This run uses the IHP SG13G2 PDK with a modified .lib file. The gates' delay, capacitance and power values were changed, so the results differ from those of the original IHP SG13G2. The other PDK files (.lef, .gds, wire RC) are unchanged.

## src/rtl/rr_arb_forward_reg.sv

```systemverilog
// Round-robin arbiter with burst locking, feeding one registered output slot.
// Grant scans from a rotating pointer; a burst holds the grant until its last beat.
module rr_arb_forward_reg #(
    parameter int N = 4,
    parameter int W = 8,
    localparam int SW = (N > 1) ? $clog2(N) : 1
) (
    input  logic           clk,
    input  logic           rst_n,
    input  logic [N-1:0]   in_valid,
    output logic [N-1:0]   in_ready,
    input  logic [N*W-1:0] in_payload,
    input  logic [N-1:0]   in_last,
    output logic           out_valid,
    input  logic           out_ready,
    output logic [W-1:0]   out_payload,
    output logic           out_last,
    output logic [SW-1:0]  out_src
);

    logic [SW-1:0] ptr;
    logic          lock;
    logic [SW-1:0] lock_src;

    logic          accept;
    logic [N-1:0]  grant;
    logic          xfer;
    logic [SW-1:0] sel_src;
    logic [W-1:0]  sel_payload;
    logic          sel_last;
    logic [SW:0]   idx;
    logic          found;

    assign accept = ~out_valid | out_ready;

    always_comb begin
        grant = '0;
        found = 1'b0;
        idx   = '0;
        if (lock) begin
            grant[lock_src] = in_valid[lock_src];
        end else begin
            for (int k = 0; k < N; k++) begin
                idx = {1'b0, ptr} + (SW+1)'(k);
                if (idx >= (SW+1)'(N)) idx = idx - (SW+1)'(N);
                if (!found && in_valid[idx[SW-1:0]]) begin
                    grant[idx[SW-1:0]] = 1'b1;
                    found = 1'b1;
                end
            end
        end
    end

    assign in_ready = (rst_n && accept) ? grant : '0;
    assign xfer     = |(in_valid & in_ready);

    always_comb begin
        sel_src     = '0;
        sel_payload = '0;
        sel_last    = 1'b0;
        for (int i = 0; i < N; i++) begin
            if (grant[i]) begin
                sel_src     = SW'(i);
                sel_payload = in_payload[i*W +: W];
                sel_last    = in_last[i];
            end
        end
    end

    always_ff @(posedge clk) begin
        if (!rst_n) begin
            out_valid   <= 1'b0;
            out_payload <= '0;
            out_last    <= 1'b0;
            out_src     <= '0;
            lock        <= 1'b0;
            lock_src    <= '0;
            ptr         <= '0;
        end else if (xfer) begin
            out_valid   <= 1'b1;
            out_payload <= sel_payload;
            out_last    <= sel_last;
            out_src     <= sel_src;
            if (sel_last) begin
                // End of burst releases the lock and rotates priority past the winner.
                lock <= 1'b0;
                ptr  <= (sel_src == SW'(N-1)) ? '0 : sel_src + SW'(1);
            end else begin
                lock     <= 1'b1;
                lock_src <= sel_src;
            end
        end else if (out_ready) begin
            out_valid <= 1'b0;
        end
    end

endmodule

```

## config.mk

```make
export PLATFORM = ihp-sg13g2
export DESIGN_NAME = rr_arb_forward_reg
export DESIGN_NICKNAME = d
export VERILOG_FILES = /design/src/rtl/rr_arb_forward_reg.sv
export SDC_FILE = /design/constraint.sdc
export NUM_CORES = 1
export LEC_CHECK = 0
export ABC_AREA = 1
export ABC_CLOCK_PERIOD_IN_PS = 5300
export BUFFER_PORTS_ARGS = -buffer_cell sg13g2_buf_2
export CAP_MARGIN = 20
export CORE_UTILIZATION = 30
export CTS_CLUSTER_DIAMETER = 100
export DETAILED_ROUTE_END_ITERATION = 8
export LIB_FILES = /design/modified/sg13g2_stdcell_typ_1p20V_25C.lib
export SETUP_SLACK_MARGIN = 0.1
export SLEW_MARGIN = 40
export SYNTH_ARGS = -nofsm -noshare
export SYNTH_HDL_FRONTEND = slang
export SYNTH_SLANG_ARGS = --single-unit
```

## constraint.sdc

```tcl
create_clock -name clk -period 5.3 [get_ports clk]
set_input_delay 0 -clock clk [delete_from_list [all_inputs] [get_ports clk]]
set_output_delay 0 -clock clk [all_outputs]
set_load 0.005 [all_outputs]
```

## ihp-sg13g2_excerpts/config.mk

```make
# Some lines of ihp-sg13g2/config.mk
# A value set with ?= is a default, which the design's own settings replace.
export DONT_USE_CELLS += \
sg13g2_lgcp_1 \
sg13g2_sighold \
sg13g2_slgcp_1 \
sg13g2_dfrbp_2
export IO_PLACER_V ?= Metal2
export IO_PLACER_H ?= Metal3
export CORE_MARGIN ?= 17.5
export PLACE_DENSITY ?= 0.65
export MIN_ROUTING_LAYER    ?= Metal2
export MAX_ROUTING_LAYER    ?= Metal5
```

## ihp-sg13g2_excerpts/tech.lef

```lef
# Some lines of ihp-sg13g2/lef/sg13g2_tech.lef
LAYER Metal2
  TYPE ROUTING ;
  DIRECTION VERTICAL ;
  PITCH 0.48 ;
  WIDTH 0.20 ;
END Metal2
LAYER Metal3
  TYPE ROUTING ;
  DIRECTION HORIZONTAL ;
  PITCH 0.42 ;
  WIDTH 0.20 ;
END Metal3
LAYER Metal4
  TYPE ROUTING ;
  DIRECTION VERTICAL ;
  PITCH 0.48 ;
  WIDTH 0.20 ;
END Metal4
LAYER Metal5
  TYPE ROUTING ;
  DIRECTION HORIZONTAL ;
  PITCH 0.42 ;
  WIDTH 0.20 ;
END Metal5
# Some lines of ihp-sg13g2/lef/sg13g2_stdcell.lef
SITE CoreSite
  CLASS CORE ;
  SIZE 0.48 BY 3.78 ;
END CoreSite
```

## ihp-sg13g2_excerpts/setRC.tcl

```tcl
# Some lines of ihp-sg13g2/setRC.tcl
# Resistance in kohm and capacitance in pF, per um of wire. Final timing uses extracted values instead.
set_layer_rc -layer Metal2 -resistance 2.53519E-03 -capacitance 1.69121E-04
set_layer_rc -layer Metal3 -resistance 1.54329E-03 -capacitance 1.82832E-04
set_layer_rc -layer Metal4 -resistance 6.31424E-04 -capacitance 1.66454E-04
set_layer_rc -layer Metal5 -resistance 6.84051E-04 -capacitance 8.57431E-05
set_wire_rc -signal -resistance 2.07259E-03 -capacitance 1.73072E-04
set_wire_rc -clock -resistance 2.48603E-03 -capacitance 1.44812E-04
```

## ihp-sg13g2_excerpts/modified/cells.lib

```liberty
/* modified .lib (not the original values) */
/* Excerpt of the modified library that the flow read. Cells: for some kinds of gate, the type with
   the most total area after synthesis of the first run. It also covers part of the worst setup path
   after synthesis of the first run. Some of that path's arcs have their delay table, with only the
   index points near the path's slews and loads. Where several tables fit an arc's edges, the
   slowest sets its delay; tables that set no delay on this path are left out. Further tables are
   examples, with their first few index points only. Everything else is left out. */
/* /design/modified/sg13g2_stdcell_typ_1p20V_25C.lib (modified) */
library (sg13g2_stdcell_typ_1p20V_25C) {
  delay_model : table_lookup;
  capacitive_load_unit (1,pf);
  leakage_power_unit : "1pW";
  time_unit : "1ns";
  voltage_unit : "1V";
  input_threshold_pct_fall : 50;
  input_threshold_pct_rise : 50;
  nom_voltage : 1.2;
  output_threshold_pct_fall : 50;
  output_threshold_pct_rise : 50;
  slew_lower_threshold_pct_fall : 20;
  slew_lower_threshold_pct_rise : 20;
  slew_upper_threshold_pct_fall : 80;
  slew_upper_threshold_pct_rise : 80;
  power_lut_template (POWER_7x7ds1) {
    variable_1 : input_transition_time;
    variable_2 : total_output_net_capacitance;
  }
  lu_table_template (TIMING_DELAY_7x7ds1) {
    variable_1 : input_net_transition;
    variable_2 : total_output_net_capacitance;
  }
  power_lut_template (passive_POWER_7x1ds1) {
    variable_1 : input_transition_time;
  }
  cell (sg13g2_a21oi_1) {
    area : 9.072;
    cell_leakage_power : 170.571;
    pin (Y) {
      direction : "output";
      function : "!((A1*A2)+B1)";
      max_capacitance : 0.3;
      timing () {
        related_pin : "A1";
        timing_sense : negative_unate;
        timing_type : combinational;
        cell_rise (TIMING_DELAY_7x7ds1) {
          index_1 ("0.0186, 0.0966, 0.174");
          index_2 ("0.001, 0.0234");
          values ( \
            "0.0562922, 0.214444", \
            "0.0871774, 0.253394", \
            "0.104084, 0.286142" \
          );
        }
      }
    }
    pin (A1) {
      direction : "input";
      capacitance : 0.00358656;
      rise_capacitance : 0.00355324;
      fall_capacitance : 0.00361988;
    }
    pin (A2) {
      direction : "input";
      capacitance : 0.00362889;
      rise_capacitance : 0.00368403;
      fall_capacitance : 0.00357376;
    }
    pin (B1) {
      direction : "input";
      capacitance : 0.00342517;
      rise_capacitance : 0.00350907;
      fall_capacitance : 0.00334127;
    }
  }
  cell (sg13g2_and2_1) {
    area : 9.072;
    cell_leakage_power : 191.278;
    pin (X) {
      direction : "output";
      function : "(A*B)";
      max_capacitance : 0.3;
      timing () {
        related_pin : "A";
        timing_sense : positive_unate;
        timing_type : combinational;
        cell_rise (TIMING_DELAY_7x7ds1) {
          index_1 ("0.0186, 0.0966, 0.174");
          index_2 ("0.001, 0.0234, 0.039");
          values ( \
            "0.0709383, 0.144538, 0.1913", \
            "0.105381, 0.180022, 0.226703", \
            "0.127984, 0.203509, 0.250431" \
          );
        }
      }
    }
    pin (A) {
      direction : "input";
      capacitance : 0.00320363;
      rise_capacitance : 0.00320591;
      fall_capacitance : 0.00320133;
    }
    pin (B) {
      direction : "input";
      capacitance : 0.00319551;
      rise_capacitance : 0.00326277;
      fall_capacitance : 0.00312825;
    }
  }
  cell (sg13g2_buf_8) {
    area : 23.5872;
    cell_leakage_power : 1323.04;
    pin (X) {
      direction : "output";
      function : "A";
      max_capacitance : 2.4;
      timing () {
        related_pin : "A";
        timing_sense : positive_unate;
        timing_type : combinational;
        cell_rise (TIMING_DELAY_7x7ds1) {
          index_1 ("0.0186, 0.0966, 0.174");
          index_2 ("0.001, 0.1872, 0.312");
          values ( \
            "0.0502834, 0.11584, 0.15532", \
            "0.0843107, 0.150926, 0.190272", \
            "0.106448, 0.17483, 0.214092" \
          );
        }
      }
    }
    pin (A) {
      direction : "input";
      capacitance : 0.00856578;
      rise_capacitance : 0.00870885;
      fall_capacitance : 0.00842272;
    }
  }
  cell (sg13g2_dfrbpq_1) {
    area : 48.9888;
    cell_leakage_power : 653.46;
    pin (Q) {
      direction : "output";
      function : "IQ";
      max_capacitance : 0.3;
      timing () {
        related_pin : "CLK";
        timing_sense : non_unate;
        timing_type : rising_edge;
        cell_rise (TIMING_DELAY_7x7ds1) {
          index_1 ("0.0186, 0.0966");
          index_2 ("0.001, 0.0234, 0.039");
          values ( \
            "0.203206, 0.288023, 0.344334", \
            "0.252048, 0.337613, 0.394074" \
          );
        }
      }
    }
    pin (CLK) {
      direction : "input";
      capacitance : 0.00279738;
      rise_capacitance : 0.00299904;
      fall_capacitance : 0.0025621;
      internal_power () {
        rise_power (passive_POWER_7x1ds1) {
          index_1 ("0.0186, 0.0966");
          values ( \
            "0.0164597, 0.0158841" \
          );
        }
      }
    }
    pin (D) {
      direction : "input";
      capacitance : 0.00143382;
      rise_capacitance : 0.00142363;
      fall_capacitance : 0.00144402;
    }
    pin (RESET_B) {
      direction : "input";
      capacitance : 0.00513753;
      rise_capacitance : 0.00514756;
      fall_capacitance : 0.00512916;
    }
    ff (IQ,IQN) {
      clear : "RESET_B'";
      clocked_on : "CLK";
      next_state : "D";
    }
  }
  cell (sg13g2_inv_1) {
    area : 5.4432;
    cell_leakage_power : 154.358;
    pin (Y) {
      direction : "output";
      function : "!(A)";
      max_capacitance : 0.3;
      timing () {
        related_pin : "A";
        timing_sense : negative_unate;
        timing_type : combinational;
        cell_rise (TIMING_DELAY_7x7ds1) {
          index_1 ("0.0186, 0.0966");
          index_2 ("0.001, 0.0234");
          values ( \
            "0.0287906, 0.118856", \
            "0.0557668, 0.178331" \
          );
        }
      }
    }
    pin (A) {
      direction : "input";
      capacitance : 0.00243733;
      rise_capacitance : 0.00248132;
      fall_capacitance : 0.00239335;
    }
  }
  cell (sg13g2_nand2_1) {
    area : 7.2576;
    cell_leakage_power : 172.241;
    pin (Y) {
      direction : "output";
      function : "!(A*B)";
      max_capacitance : 0.3;
      timing () {
        related_pin : "A";
        timing_sense : negative_unate;
        timing_type : combinational;
        cell_rise (TIMING_DELAY_7x7ds1) {
          index_1 ("0.0186, 0.0966, 0.174");
          index_2 ("0.001, 0.0234");
          values ( \
            "0.0308965, 0.11813", \
            "0.0594396, 0.176138", \
            "0.0736838, 0.222099" \
          );
        }
      }
    }
    pin (A) {
      direction : "input";
      capacitance : 0.00300137;
      rise_capacitance : 0.00304475;
      fall_capacitance : 0.00295799;
    }
    pin (B) {
      direction : "input";
      capacitance : 0.00309724;
      rise_capacitance : 0.00321987;
      fall_capacitance : 0.00297461;
    }
  }
  cell (sg13g2_nor2_1) {
    area : 7.2576;
    cell_leakage_power : 105.313;
    pin (Y) {
      direction : "output";
      function : "!(A+B)";
      max_capacitance : 0.3;
      timing () {
        related_pin : "B";
        timing_sense : negative_unate;
        timing_type : combinational;
        cell_rise (TIMING_DELAY_7x7ds1) {
          index_1 ("0.0186, 0.0966, 0.174");
          index_2 ("0.001, 0.0234, 0.039");
          values ( \
            "0.034026, 0.161169, 0.247658", \
            "0.0559856, 0.19506, 0.281646", \
            "0.0678472, 0.226991, 0.314812" \
          );
        }
      }
      internal_power () {
        related_pin : "B";
        rise_power (POWER_7x7ds1) {
          index_1 ("0.0186, 0.0966");
          index_2 ("0.001, 0.0234");
          values ( \
            "0.00188939, 0.00224278", \
            "0.00181883, 0.00202853" \
          );
        }
      }
    }
    pin (A) {
      direction : "input";
      capacitance : 0.00374004;
      rise_capacitance : 0.00370498;
      fall_capacitance : 0.00377509;
    }
    pin (B) {
      direction : "input";
      capacitance : 0.00359044;
      rise_capacitance : 0.00368111;
      fall_capacitance : 0.00349977;
    }
  }
  cell (sg13g2_nor2_2) {
    area : 10.8864;
    pin (Y) {
      direction : "output";
      function : "!(A+B)";
      max_capacitance : 0.3;
      timing () {
        related_pin : "B";
        timing_sense : negative_unate;
        timing_type : combinational;
        cell_rise (TIMING_DELAY_7x7ds1) {
          index_1 ("0.0186, 0.0966");
          index_2 ("0.001, 0.0234, 0.039");
          values ( \
            "0.0298185, 0.0953445, 0.139176", \
            "0.0495215, 0.127912, 0.172728" \
          );
        }
      }
    }
    pin (A) {
      direction : "input";
      capacitance : 0.00713808;
      rise_capacitance : 0.00708185;
      fall_capacitance : 0.00719432;
    }
    pin (B) {
      direction : "input";
      capacitance : 0.00689331;
      rise_capacitance : 0.00707388;
      fall_capacitance : 0.00671274;
    }
  }
  cell (sg13g2_o21ai_1) {
    area : 9.072;
    cell_leakage_power : 217.821;
    pin (Y) {
      direction : "output";
      function : "!((A1+A2)*B1)";
      max_capacitance : 0.3;
      timing () {
        related_pin : "A2";
        timing_sense : negative_unate;
        timing_type : combinational;
        cell_rise (TIMING_DELAY_7x7ds1) {
          index_1 ("0.0186, 0.0966, 0.174");
          index_2 ("0.001, 0.0234, 0.039, 0.0648");
          values ( \
            "0.0520506, 0.192564, 0.288125, 0.445986", \
            "0.0782287, 0.224273, 0.320147, 0.478113", \
            "0.0966024, 0.255248, 0.351512, 0.509513" \
          );
        }
      }
      internal_power () {
        related_pin : "B1";
        rise_power (POWER_7x7ds1) {
          index_1 ("0.0186, 0.0966, 0.174");
          index_2 ("0.001, 0.0234, 0.039");
          values ( \
            "0.00226124, 0.00294696, 0.00293678", \
            "0.00205646, 0.00263182, 0.00268385", \
            "0.00225444, 0.00243867, 0.00262073" \
          );
        }
      }
    }
    pin (A1) {
      direction : "input";
      capacitance : 0.00421444;
      rise_capacitance : 0.00433023;
      fall_capacitance : 0.00409865;
    }
    pin (A2) {
      direction : "input";
      capacitance : 0.00417575;
      rise_capacitance : 0.00440942;
      fall_capacitance : 0.00394207;
    }
    pin (B1) {
      direction : "input";
      capacitance : 0.00401204;
      rise_capacitance : 0.00412453;
      fall_capacitance : 0.00389955;
    }
  }
  cell (sg13g2_or2_1) {
    area : 9.072;
    cell_leakage_power : 287.238;
    pin (X) {
      direction : "output";
      function : "(A+B)";
      max_capacitance : 0.3;
    }
    pin (A) {
      direction : "input";
      capacitance : 0.00281437;
      rise_capacitance : 0.0028036;
      fall_capacitance : 0.00282514;
    }
    pin (B) {
      direction : "input";
      capacitance : 0.00261872;
      rise_capacitance : 0.00267781;
      fall_capacitance : 0.00255961;
    }
  }
  cell (sg13g2_or2_2) {
    area : 10.8864;
    pin (X) {
      direction : "output";
      function : "(A+B)";
      max_capacitance : 0.6;
      timing () {
        related_pin : "A";
        timing_sense : positive_unate;
        timing_type : combinational;
        cell_fall (TIMING_DELAY_7x7ds1) {
          index_1 ("0.0186, 0.0966, 0.174");
          index_2 ("0.001, 0.0468");
          values ( \
            "0.0976609, 0.161205", \
            "0.122492, 0.186459", \
            "0.141678, 0.206518" \
          );
        }
      }
    }
    pin (A) {
      direction : "input";
      capacitance : 0.00279994;
      rise_capacitance : 0.00278658;
      fall_capacitance : 0.00281331;
    }
    pin (B) {
      direction : "input";
      capacitance : 0.00260334;
      rise_capacitance : 0.00266307;
      fall_capacitance : 0.00254359;
    }
  }
  cell (sg13g2_tiehi) {
    area : 7.2576;
    cell_leakage_power : 91.1638;
    pin (L_HI) {
      direction : "output";
      function : "1";
    }
  }
  cell (sg13g2_xnor2_1) {
    area : 14.5152;
    cell_leakage_power : 416.801;
    pin (Y) {
      direction : "output";
      function : "!(A^B)";
      max_capacitance : 0.3;
    }
    pin (A) {
      direction : "input";
      capacitance : 0.00584666;
      rise_capacitance : 0.00588118;
      fall_capacitance : 0.00581214;
    }
    pin (B) {
      direction : "input";
      capacitance : 0.00529184;
      rise_capacitance : 0.00531399;
      fall_capacitance : 0.00526969;
    }
  }
  cell (sg13g2_xor2_1) {
    area : 14.5152;
    pin (X) {
      direction : "output";
      function : "(A^B)";
      max_capacitance : 0.3;
      timing () {
        related_pin : "A";
        timing_sense : positive_unate;
        timing_type : combinational;
        when : "!B";
        cell_rise (TIMING_DELAY_7x7ds1) {
          index_1 ("0.0186, 0.0966");
          index_2 ("0.001, 0.0234, 0.039");
          values ( \
            "0.0581867, 0.166568, 0.239834", \
            "0.0880486, 0.195881, 0.269328" \
          );
        }
      }
    }
    pin (A) {
      direction : "input";
      capacitance : 0.00597508;
      rise_capacitance : 0.0060462;
      fall_capacitance : 0.00590396;
    }
    pin (B) {
      direction : "input";
      capacitance : 0.00534103;
      rise_capacitance : 0.00542544;
      fall_capacitance : 0.00525663;
    }
  }
}
```

# results with the modified .lib
=== Use of the excerpt's cells after synthesis of the first run ===
{| class="wikitable"
|+ Instances and area
! library cell !! number !! total area (µm²)
|-
| dfrbpq_1 || 17 || 832.8
|-
| nor2_1 || 41 || 297.6
|-
| o21ai_1 || 21 || 190.5
|-
| a21oi_1 || 16 || 145.2
|-
| or2_1 || 14 || 127.0
|-
| nor2_2 || 8 || 87.1
|-
| inv_1 || 14 || 76.2
|-
| buf_8 || 2 || 47.2
|-
| nand2_1 || 6 || 43.5
|-
| and2_1 || 4 || 36.3
|-
| or2_2 || 2 || 21.8
|-
| xnor2_1 || 1 || 14.5
|-
| xor2_1 || 1 || 14.5
|-
| tiehi || 1 || 7.3
|-
| other types (11) || 66 || 622.0
|-
| all cells || 214 || 2563.4
|}

=== Cell delays on the worst setup path before layout of the first run ===
No wires, ideal clock.

* Path kind: register to register
* Launch clock arrival: 0.0000 ns

{| class="wikitable"
|+ Arcs
! library cell !! timing arc !! transitions !! input transition (ns) !! fanout !! load capacitance (pF) !! arc delay (ns) !! arrival at the output (ns)
|-
| dfrbpq_1 || CLK->Q || rise->rise || 0.0000 || 5 || 0.0302 || 0.3006 || 0.3006
|-
| buf_8 || A->X || rise->rise || 0.1692 || 10 || 0.0438 || 0.1208 || 0.4214
|-
| xor2_1 || A->X || rise->rise || 0.0373 || 2 || 0.0074 || 0.0961 || 0.5175
|-
| nor2_1 || A->Y || rise->fall || 0.0726 || 2 || 0.0074 || 0.0597 || 0.5772
|-
| o21ai_1 || A2->Y || fall->rise || 0.0419 || 7 || 0.0256 || 0.2157 || 0.7928
|-
| nor3_1 || C->Y || rise->fall || 0.2520 || 1 || 0.0028 || 0.0736 || 0.8664
|-
| or2_1 || A->X || fall->fall || 0.0554 || 1 || 0.0067 || 0.0998 || 0.9662
|-
| nor2_2 || B->Y || fall->rise || 0.0318 || 4 || 0.0188 || 0.0870 || 1.0532
|-
| nor2_2 || B->Y || rise->fall || 0.0928 || 9 || 0.0297 || 0.0903 || 1.1434
|-
| or2_2 || A->X || fall->fall || 0.0952 || 4 || 0.0136 || 0.1396 || 1.2830
|-
| o21ai_1 || A2->Y || fall->rise || 0.0398 || 7 || 0.0257 || 0.2152 || 1.4982
|-
| nor2_1 || B->Y || rise->fall || 0.2524 || 3 || 0.0108 || 0.1089 || 1.6071
|-
| nor2_1 || B->Y || fall->rise || 0.0794 || 1 || 0.0037 || 0.0673 || 1.6744
|-
| nor3_1 || C->Y || rise->fall || 0.0580 || 1 || 0.0014 || 0.0355 || 1.7099
|}

* Arrival time: 1.7099 ns
* Required time: 5.1391 ns
* Setup slack: 3.4292 ns

# results with the modified .lib
==> results of run 1 <==
-- layer usage --
| metal | up-vias | track usage, % | share of wire [%] |
|---|---|---|---|
| Metal5 | - | 0 | 0 |
| Metal4 | 0 | 0 | 0.56 |
| Metal3 | 13 | 9.277 | 46 |
| Metal1 | 873 | - | - |
| Metal2 | 658 | 12.93 | 54 |
-- cells in the mapped netlist, types with 4 or more instances --
cell      instances  share of area (%)
o21ai_1          21                7.4
or2_1            14                5.0
nand2_1           6                1.7
nor2b_1          22                7.8
and2_1            4                1.4
nor2_2            8                3.4
inv_1            14                3.0
nor3_1           26                9.2
nor2_1           41                 12
a22oi_1           8                3.4
dfrbpq_1         17                 32
a21oi_1          16                5.7
-- placed cells by master (no fill, tap or decap) --
cell type | Yosys | routed
buf_2 | 2 | 61
nor2_1 | 41 | 41
nor3_1 | 26 | 26
nor2b_1 | 22 | 22
o21ai_1 | 21 | 21
dfrbpq_1 | 17 | 17
tiehi | 1 | 17
a21oi_1 | 16 | 16
inv_1 | 14 | 14
or2_1 | 14 | 14
nor2_2 | 8 | 8
a22oi_1 | 8 | 8
buf_1 | 1 | 8
nand2_1 | 6 | 6
buf_4 | 0 | 5
and2_1 | 4 | 4
inv_2 | 2 | 2
or2_2 | 2 | 2
nand2b_1 | 1 | 1
inv_4 | 1 | 1
xnor2_1 | 1 | 1
xor2_1 | 1 | 1
nand2_2 | 1 | 1
nor3_2 | 1 | 1
or3_1 | 1 | 1
-- kinds of logic after synthesis --
kind of cell	share of synthesized area, %
AO/OA/AOI/OAI	16.48
XOR/XNOR	1.132
buffers and inverters	6.795
flip-flops	32.49
other	0.2831
AND/OR/NAND/NOR	42.82
-- worst reg2reg max path: stages (launching register included) --
cell      delay [ns]
dfrbpq_1        0.36
buf_1           0.21
xor2_1          0.14
nor2_1          0.07
o21ai_1         0.26
nor3_1          0.09
or2_1           0.10
nor2_1          0.10
nor2_2          0.10
or2_2           0.14
nor2_1          0.11
nor2_2          0.06
buf_1           0.13
buf_1           0.14
o21ai_1         0.10
a21oi_1         0.05
-- per-stage QoR --
stage / cells / total power, mW / area [um^2]
CTS: 299 / 1.054 / 3291
finish: 299 / 1.048 / 3291
global placement: 291 / 0.9483 / 3192
detailed placement: 291 / 0.9522 / 3192
floorplan: 230 / 0.7990 / 2680
global route: 299 / 1.127 / 3291
-- final timing paths --
| path | endpoint | slack (ns) | cells past startpoint |
|---|---|---|---|
| hold / removal | out_payload[2] | 0.05 | 3 |
| setup / recovery | out_payload[5] | 2.99 | 15 |
| setup reg to reg | out_payload[5] | 2.99 | 15 |
| hold reg to reg | out_last | 0.40 | 2 |
-- state kept, by name (all words and copies together) (netlist names) --
name	flops
lock_src	2
out_valid	1
out_payload	8
lock	1
ptr	2
out_last	1
out_src	2
-- cell type report --
cell class              instances  area (um^2)  share of cell area, %
flip-flops and latches         17        832.8                  25.30
clock buffers                   8        99.79                  3.032
repair buffers                 66        584.2                  17.75
inverters                      17        101.6                  3.087
multi-input cells             174         1550                  47.08
tie cells                      17        123.4                  3.749
-- where the power goes --
group          total (mW)  internal (mW)  switching (mW)
Combinational       0.547          0.219           0.327
Sequential          0.401          0.371          0.0297
Clock               0.101         0.0690          0.0315
==> impl_metrics.ini, run 1 <==
[floorplanning]
fp.coreArea_mm2 = 0.008361
die_x_um = 127.4
row_count = 24
die_y_um = 127.4
taps = 0
die_area_mm2 = 0.01624
io_pins = 59
initial_core_util_pct = 30.66

[power_and_ir_drop]
peakVddDrop_uv = 2391
p_leak_nw = 514.5
powerDensity_mw_per_mm2 = 318.4

[worst_setup_path]
critPathTopFamily = simple AND/OR/NAND/NOR gates
worstPathRequired_ns = 5.31
crit_start = ptr[0]
worstPathCellList = buf_1 > xor2_1 > nor2_1 > o21ai_1 > nor3_1 > or2_1 > nor2_1 > nor2_2 > or2_2 > nor2_1 > nor2_2 > buf_1 > buf_1 > o21ai_1 > a21oi_1
crit_type = flop to flop
startpoint_type = flop
arrival_ns = 2.32
regToRegStartpoint = ptr[0]
critPathSlowestCell = dfrbpq_1
crit_path_end_kind = flop
worstPathMaxFanout = 8
slowest_delay_ns = 0.36
worst-path-buf-inv = 3

[placed_design]
dp_slack_ns = 3.008
portBuffers = 58
hpwl_um = 5270
gp_congestion = 0.5494

[layout]
layout.nets = 341
final_util_pct = 39.37
n_antenna_cell = 0
area_delta_synth_final_pct = 28.38
nFillCells = 577
drive_gt1_share_pct = 27.09

[timing]
whs_ns = 0.05198
fin_crit_ns = 2.313
final-setup-viol-count = 0
post-route-period-util_pct = 43.63
fin_skew_ns = 0.005047
fmax_mhz = 432.4
drv_slew = 0
worst_pin_slew_ns = 0.3098
maxSlewHeadroom_pct = 87.65
grt_setup_unrepaired = no
setup_slack_ns = 2.987
hold_violations = 0
drv_fanout = 0
fin_setup_tns_ns = 0

[detailed_routing]
drt_iter0_drc = 78
drt-total-wl_um = 6281
route.metal4.wl_um = 35
route.metal3.wl_um = 2876
wl_metal2_um = 3369
drt.antenna.violating_nets = 0
dr.pass1.iters = 4
vias = 1544
wl_per_cell_um = 21.01
drc = 0
viasPerCell = 5.164

[clocking]
cts_setup_buffers = 0
h-tree-depth = 2
numCtsBuffers = 5
cts_tree = built
clkSinkCount = 17
cts-resized-gates = 0
cts.reportedPaths.clkPinSlew_ns = 0.04
cts_max_path_buffers = 2
clock_latency_ns = 0.17
hold_buffers = 0
root_buffer = buf_4

[outcome]
outcome = finished, final reports clean

[logic_synthesis]
synth_cells = 214
ys_ff_latch = 17
synthesis.area_mm2 = 0.002564
syn_area_per_cell_um2 = 11.98
synth_cell_types = 25
yosysSeqAreaShare_pct = 32.49
ys_warn_count = 1
synth_flop_cell = dfrbpq_1

[worst_hold_path]
hp-start = rst_n
hp-class = input port to flop

[job]
maxCapViolations = 0

[global_routing]
grt_max_degree = 9
grtUsageTotal_pct = 5.453
grt_pass1_wl_um = 9727
grt_pass1_vias = 1622
grt_antenna_before_repair = 0
overflow = 0
(Power assumes the default switching activity.)
==> inputs of run 2 (changes only) <==
--- a/config.mk
+++ b/config.mk
@@ -5,8 +5,8 @@
 export SDC_FILE = /design/constraint.sdc
 export NUM_CORES = 1
 export LEC_CHECK = 0
-export ABC_AREA = 1
-export ABC_CLOCK_PERIOD_IN_PS = 5300
+export ABC_AREA = 0
+export ABC_CLOCK_PERIOD_IN_PS = 2200
 export BUFFER_PORTS_ARGS = -buffer_cell sg13g2_buf_2
 export CAP_MARGIN = 20
 export CORE_UTILIZATION = 30
==> constraint.sdc (replaced) <==
create_clock -name clk -period 2.2 [get_ports clk]
set_input_delay 0 -clock clk [delete_from_list [all_inputs] [get_ports clk]]
set_output_delay 0 -clock clk [all_outputs]
set_load 0.005 [all_outputs]
# results with the modified .lib
==> impl_metrics.ini, run 2 <==
[layout]
nFillCells = 430
final_area_mm2 = 0.002850
final_util_pct = 42.99
largest_reg_flops = 8
layout_commonest_cell = buf_2
layout_common_cells = buf_2 (61), o21ai_1 (20), a21oi_1 (19)
top_register = out_payload
area_delta_synth_final_pct = 34.85
drive_gt1_share_pct = 28.45
n_antenna_cell = 0
layout.nets = 281
final_cells = 239

[worst_setup_path]
crit_type = flop to flop
crit_start = ptr[1]
worstPathMaxFanout = 7
worstPathRequired_ns = 2.22
arrival_ns = 1.87
crit_path_end_kind = flop
worstRegToRegCells = 8
startpoint_type = flop
critPathTopFamily = simple AND/OR/NAND/NOR gates
worst-path-buf-inv = 2
rr_endpoint = lock_src[0]
critPathSlowestCell = dfrbpq_1
slowest_delay_ns = 0.31
worstPathCellList = inv_1 > a221oi_1 > nand3b_1 > buf_1 > a22oi_1 > nand3_1 > nor2_1 > mux2_1
reg2reg_setup_slack_ns = 0.35
regToRegStartpoint = ptr[1]

[detailed_routing]
vias = 1224
dr.pass1.iters = 4
viasPerCell = 5.121
drt.antenna.violating_nets = 0
route.metal3.wl_um = 2647
route.metal4.wl_um = 10
drt_iter0_drc = 77
drt-total-wl_um = 5215
drc = 0
wl_per_cell_um = 21.82
wl_metal2_um = 2558

[logic_synthesis]
synth_cells = 154
synth_flop_cell = dfrbpq_1
synth_commonest_cells = o21ai_1 (20), a21oi_1 (19), dfrbpq_1 (17)
synthTopCellsByArea = dfrbpq_1 (39%), o21ai_1 (8.6%), a21oi_1 (8.2%), a22oi_1 (6.2%), nor2_1 (4.8%)
syn_area_per_cell_um2 = 13.73
yosysTopAreaCellShare_pct = 39.41
synth_area_leader_cell = dfrbpq_1
ys_ff_latch = 17
ys_warn_count = 1
synth_cell_types = 27
yosysMostFrequentCell = o21ai_1
synthesis.area_mm2 = 0.002114
yosysSeqAreaShare_pct = 39.41

[clocking]
numCtsBuffers = 5
cts.reportedPaths.clkPinSlew_ns = 0.04
clkSinkCount = 17
cts_setup_buffers = 0
hold_buffers = 0
root_buffer = buf_4
cts_max_path_buffers = 2
h-tree-depth = 2
cts-resized-gates = 0
cts_tree = built
clock_latency_ns = 0.17

[global_routing]
grt_max_degree = 9
overflow = 0
grt_pass1_wl_um = 8164
grt_pass1_vias = 1366
grt.busiest_layer = Metal2
grt_antenna_before_repair = 0
grtUsagemetal3_pct = 9.668
grtUsageTotal_pct = 5.336
grt_use_metal4_pct = 0
metal2_usage_pct = 11.89

[floorplanning]
die_x_um = 118.9
taps = 0
initial_core_util_pct = 31.88
row_count = 21
io_pins = 59
fp.coreArea_mm2 = 0.006630
die_area_mm2 = 0.01415
die_y_um = 118.9

[worst_hold_path]
hp-start = rst_n
min_path_cells = 2
hp-class = input port to flop
min_to = out_valid

[timing]
drv_fanout = 0
setup_slack_ns = 0.3474
final-setup-viol-count = 0
whs_ns = 0.04451
post-route-period-util_pct = 84.21
hold_violations = 0
fin_setup_tns_ns = 0
worst_pin_slew_ns = 0.2820
maxSlewHeadroom_pct = 88.76
fin_skew_ns = 0.002707
grt_setup_unrepaired = no
drv_slew = 0
fin_crit_ns = 1.853
fmax_mhz = 539.8

[placed_design]
placed_area_mm2 = 0.002751
dpl.cell_count = 231
gp_congestion = 0.5911
hpwl_um = 4448
portBuffers = 58
dp_slack_ns = 0.3395

[power_and_ir_drop]
powerDensity_mw_per_mm2 = 619.9
peakVddDrop_uv = 2802
power_mw = 1.767
p_leak_nw = 394.0

[outcome]
outcome = finished, final reports clean

[job]
maxCapViolations = 0
run 2: cell types whose count changed after synthesis, sizes merged, moves of 4 or more:
cell / delta
buf: +5
nor2: -35
nor3: -24
or2: -13
nor2b: -16
a21oi: +4
mux2: +5
nand2b: +6
a22oi: +4
run 2: layer usage:
layer,share of wire [%],vias up
Metal5,0,-
Metal4,0.19,0
Metal3,51,6
Metal2,49,521
Metal1,-,697
run 2: cell type report:
class / instances / area [um^2] / area share [%]
timing repair buffer: 71 / 620.5 / 21.77
clock buffer: 8 / 99.79 / 3.501
multi-input combinational: 111 / 1092 / 38.32
tie: 17 / 123.4 / 4.328
inverter: 15 / 81.65 / 2.864
sequential: 17 / 832.8 / 29.22
run 2: cells by family after synthesis:
logic type      Yosys count  synth area share [%]
compound gates           54                 24.88
mux                       5                 4.293
other cells               1                0.3434
buf+inv                  25                 8.586
simple gates             52                 22.49
flops                    17                 39.41
run 2: how the worst max path moves through the flow:
stage	slack, ns	cells after the start	endpoint
finish	0.35	8	lock_src[0]
global route	0.16	8	lock_src[0]
CTS	0.33	8	lock_src[1]
detailed placement	0.34	8	lock_src[1]
global placement	0.34	8	lock_src[0]
floorplan	0.63	7	lock_src[0]
run 2: where the power goes:
group,switching [mW],internal (mW)
Clock,0.0753,0.166
Sequential,0.0506,0.849
Combinational,0.324,0.302
==> inputs of run 3 (changes only) <==
--- a/config.mk
+++ b/config.mk
@@ -6,7 +6,7 @@
 export NUM_CORES = 1
 export LEC_CHECK = 0
 export ABC_AREA = 0
-export ABC_CLOCK_PERIOD_IN_PS = 2200
+export ABC_CLOCK_PERIOD_IN_PS = 1700
 export BUFFER_PORTS_ARGS = -buffer_cell sg13g2_buf_2
 export CAP_MARGIN = 20
 export CORE_UTILIZATION = 30
==> constraint.sdc (replaced) <==
create_clock -name clk -period 1.7 [get_ports clk]
set_input_delay 0 -clock clk [delete_from_list [all_inputs] [get_ports clk]]
set_output_delay 0 -clock clk [all_outputs]
set_load 0.005 [all_outputs]
# results with the modified .lib
==> impl_metrics.ini, run 3 (synthesized netlist as in run 2, its figures left out) <==
[power_and_ir_drop]
p_leak_nw = 367.1
power_mw = 2.597
peakVddDrop_uv = 7188
powerDensity_mw_per_mm2 = 828.9

[layout]
area_delta_synth_final_pct = 48.24
nFillCells = 448
drive_gt1_share_pct = 36.02
layout.nets = 303
largest_reg_flops = 8
final_util_pct = 47.26
top_register = out_payload
seqCellArea_um2 = 836.4
multi_input_area_mm2 = 0.001114
layout_commonest_cell = buf_2
n_antenna_cell = 0
layout_common_cells = buf_2 (74), o21ai_1 (20), a21oi_1 (19)

[worst_hold_path]
hp-class = input port to flop
min_path_cells = 3

[timing]
drv_slew = 0
final-setup-viol-count = 0
maxSlewHeadroom_pct = 88.35
worst_pin_slew_ns = 0.2921
hold_violations = 0
fin_skew_ns = 0.002341
drv_fanout = 0
post-route-period-util_pct = 95.49
fin_setup_tns_ns = 0
grt_setup_unrepaired = yes
fin_crit_ns = 1.623
fmax_mhz = 616.0

[clocking]
cts_max_path_buffers = 2
cts_tree = built
cts.reportedPaths.clkPinSlew_ns = 0.03
numCtsBuffers = 5
clkSinkCount = 17
h-tree-depth = 2
root_buffer = buf_4
hold_buffers = 0
clock_latency_ns = 0.16

[global_routing]
grt_antenna_before_repair = 0
grtUsageTotal_pct = 5.583
grt_max_degree = 9
overflow = 0
grt_pass1_wl_um = 8712
grt_pass1_vias = 1437

[detailed_routing]
viasPerCell = 5.077
drt.antenna.violating_nets = 0
drt-total-wl_um = 5654
wl_per_cell_um = 21.66
drc = 0
vias = 1325
dr.pass1.iters = 4
drt_iter0_drc = 56

[floorplanning]
taps = 0
fp.coreArea_mm2 = 0.006630
row_count = 21
die_y_um = 118.9
die_area_mm2 = 0.01415
io_pins = 59
initial_core_util_pct = 31.88
die_x_um = 118.9

[worst_setup_path]
crit_path_end_kind = flop
worstPathRequired_ns = 1.69
critPathMostFrequentCell = buf_2
arrival_ns = 1.62
worstPathMaxFanout = 5
worstRegToRegCells = 12
slowest_delay_ns = 0.26
worstPathCellList = buf_8 > or3_1 > a221oi_1 > nand3b_1 > buf_2 > nor4_2 > buf_2 > a21oi_2 > buf_2 > buf_8 > o21ai_1 > a21oi_1
critPathSlowestCell = dfrbpq_2
reg2reg_setup_slack_ns = 0.08
startpoint_type = flop
crit_type = flop to flop

[job]
maxCapViolations = 0

[placed_design]
hpwl_um = 4489
portBuffers = 58
gp_congestion = 0.5878

[outcome]
outcome = finished, final reports clean
==> run 3: layout make-up <==
cell class	count	share of cell area, %
clock buffers	8	3.185
inverters	15	2.664
multi-input cells	111	35.55
flip-flops and latches	17	26.69
tie cells	17	3.937
repair buffers	93	27.97
==> run 3: report_power, final <==
| group | total, mW | switching [mW] | internal (mW) |
|---|---|---|---|
| logic | 1.11 | 0.483 | 0.629 |
| registers | 1.18 | 0.0718 | 1.10 |
| clock network | 0.309 | 0.0935 | 0.215 |
==> run 3: per-stage QoR <==
step / cell area [um^2] / setup WS [ns] / instances / hold slack (ns)
2_1_floorplan: 2230 / 0.1320 / 170 / 0.1736
3_3_place_gp: 2774 / -0.1044 / 234 / 0.2238
3_5_place_dp: 2774 / -0.09623 / 234 / 0.2209
4_1_cts: 2954 / 0.09882 / 249 / 0.04259
5_1_grt: 3133 / -0.04268 / 261 / 0.05230
6_report: 3133 / 0.07674 / 261 / 0.05052
==> run 3: routing by layer <==
layer	track usage [%]	up-vias	wire length, um
Metal1	-	739	-
Metal5	0	-	0
Metal3	10.18	12	2809
Metal4	0	0	43
Metal2	12.36	574	2802
==> run 3: worst paths after layout <==
kind / start / endpoint
setup / recovery: ptr[0] / out_payload[2]
setup reg to reg: ptr[0] / out_payload[2]
hold / removal: rst_n / out_payload[6]
hold reg to reg: out_src[0] / out_src[0]
==> run 3: worst max-delay path: cells and delay by family (launching register included) <==
family	cells	cell delay (ns)
buffers and inverters	5	0.49
AOI/OAI and AO/OA	4	0.42
and+or+nand+nor	3	0.29
DFF	1	0.26
==> run 3: timing repair <==
| action | 4_1_cts | 5_1_grt |
|---|---|---|
| cloned | 0 | 0 |
| gates resized for setup | 7 | 20 |
| pin swaps | 5 | 9 |
| endpoints found under the hold margin | 0 | 0 |
| setup buffers | 7 | 12 |
| setup endpoints to repair | 16 | 17 |
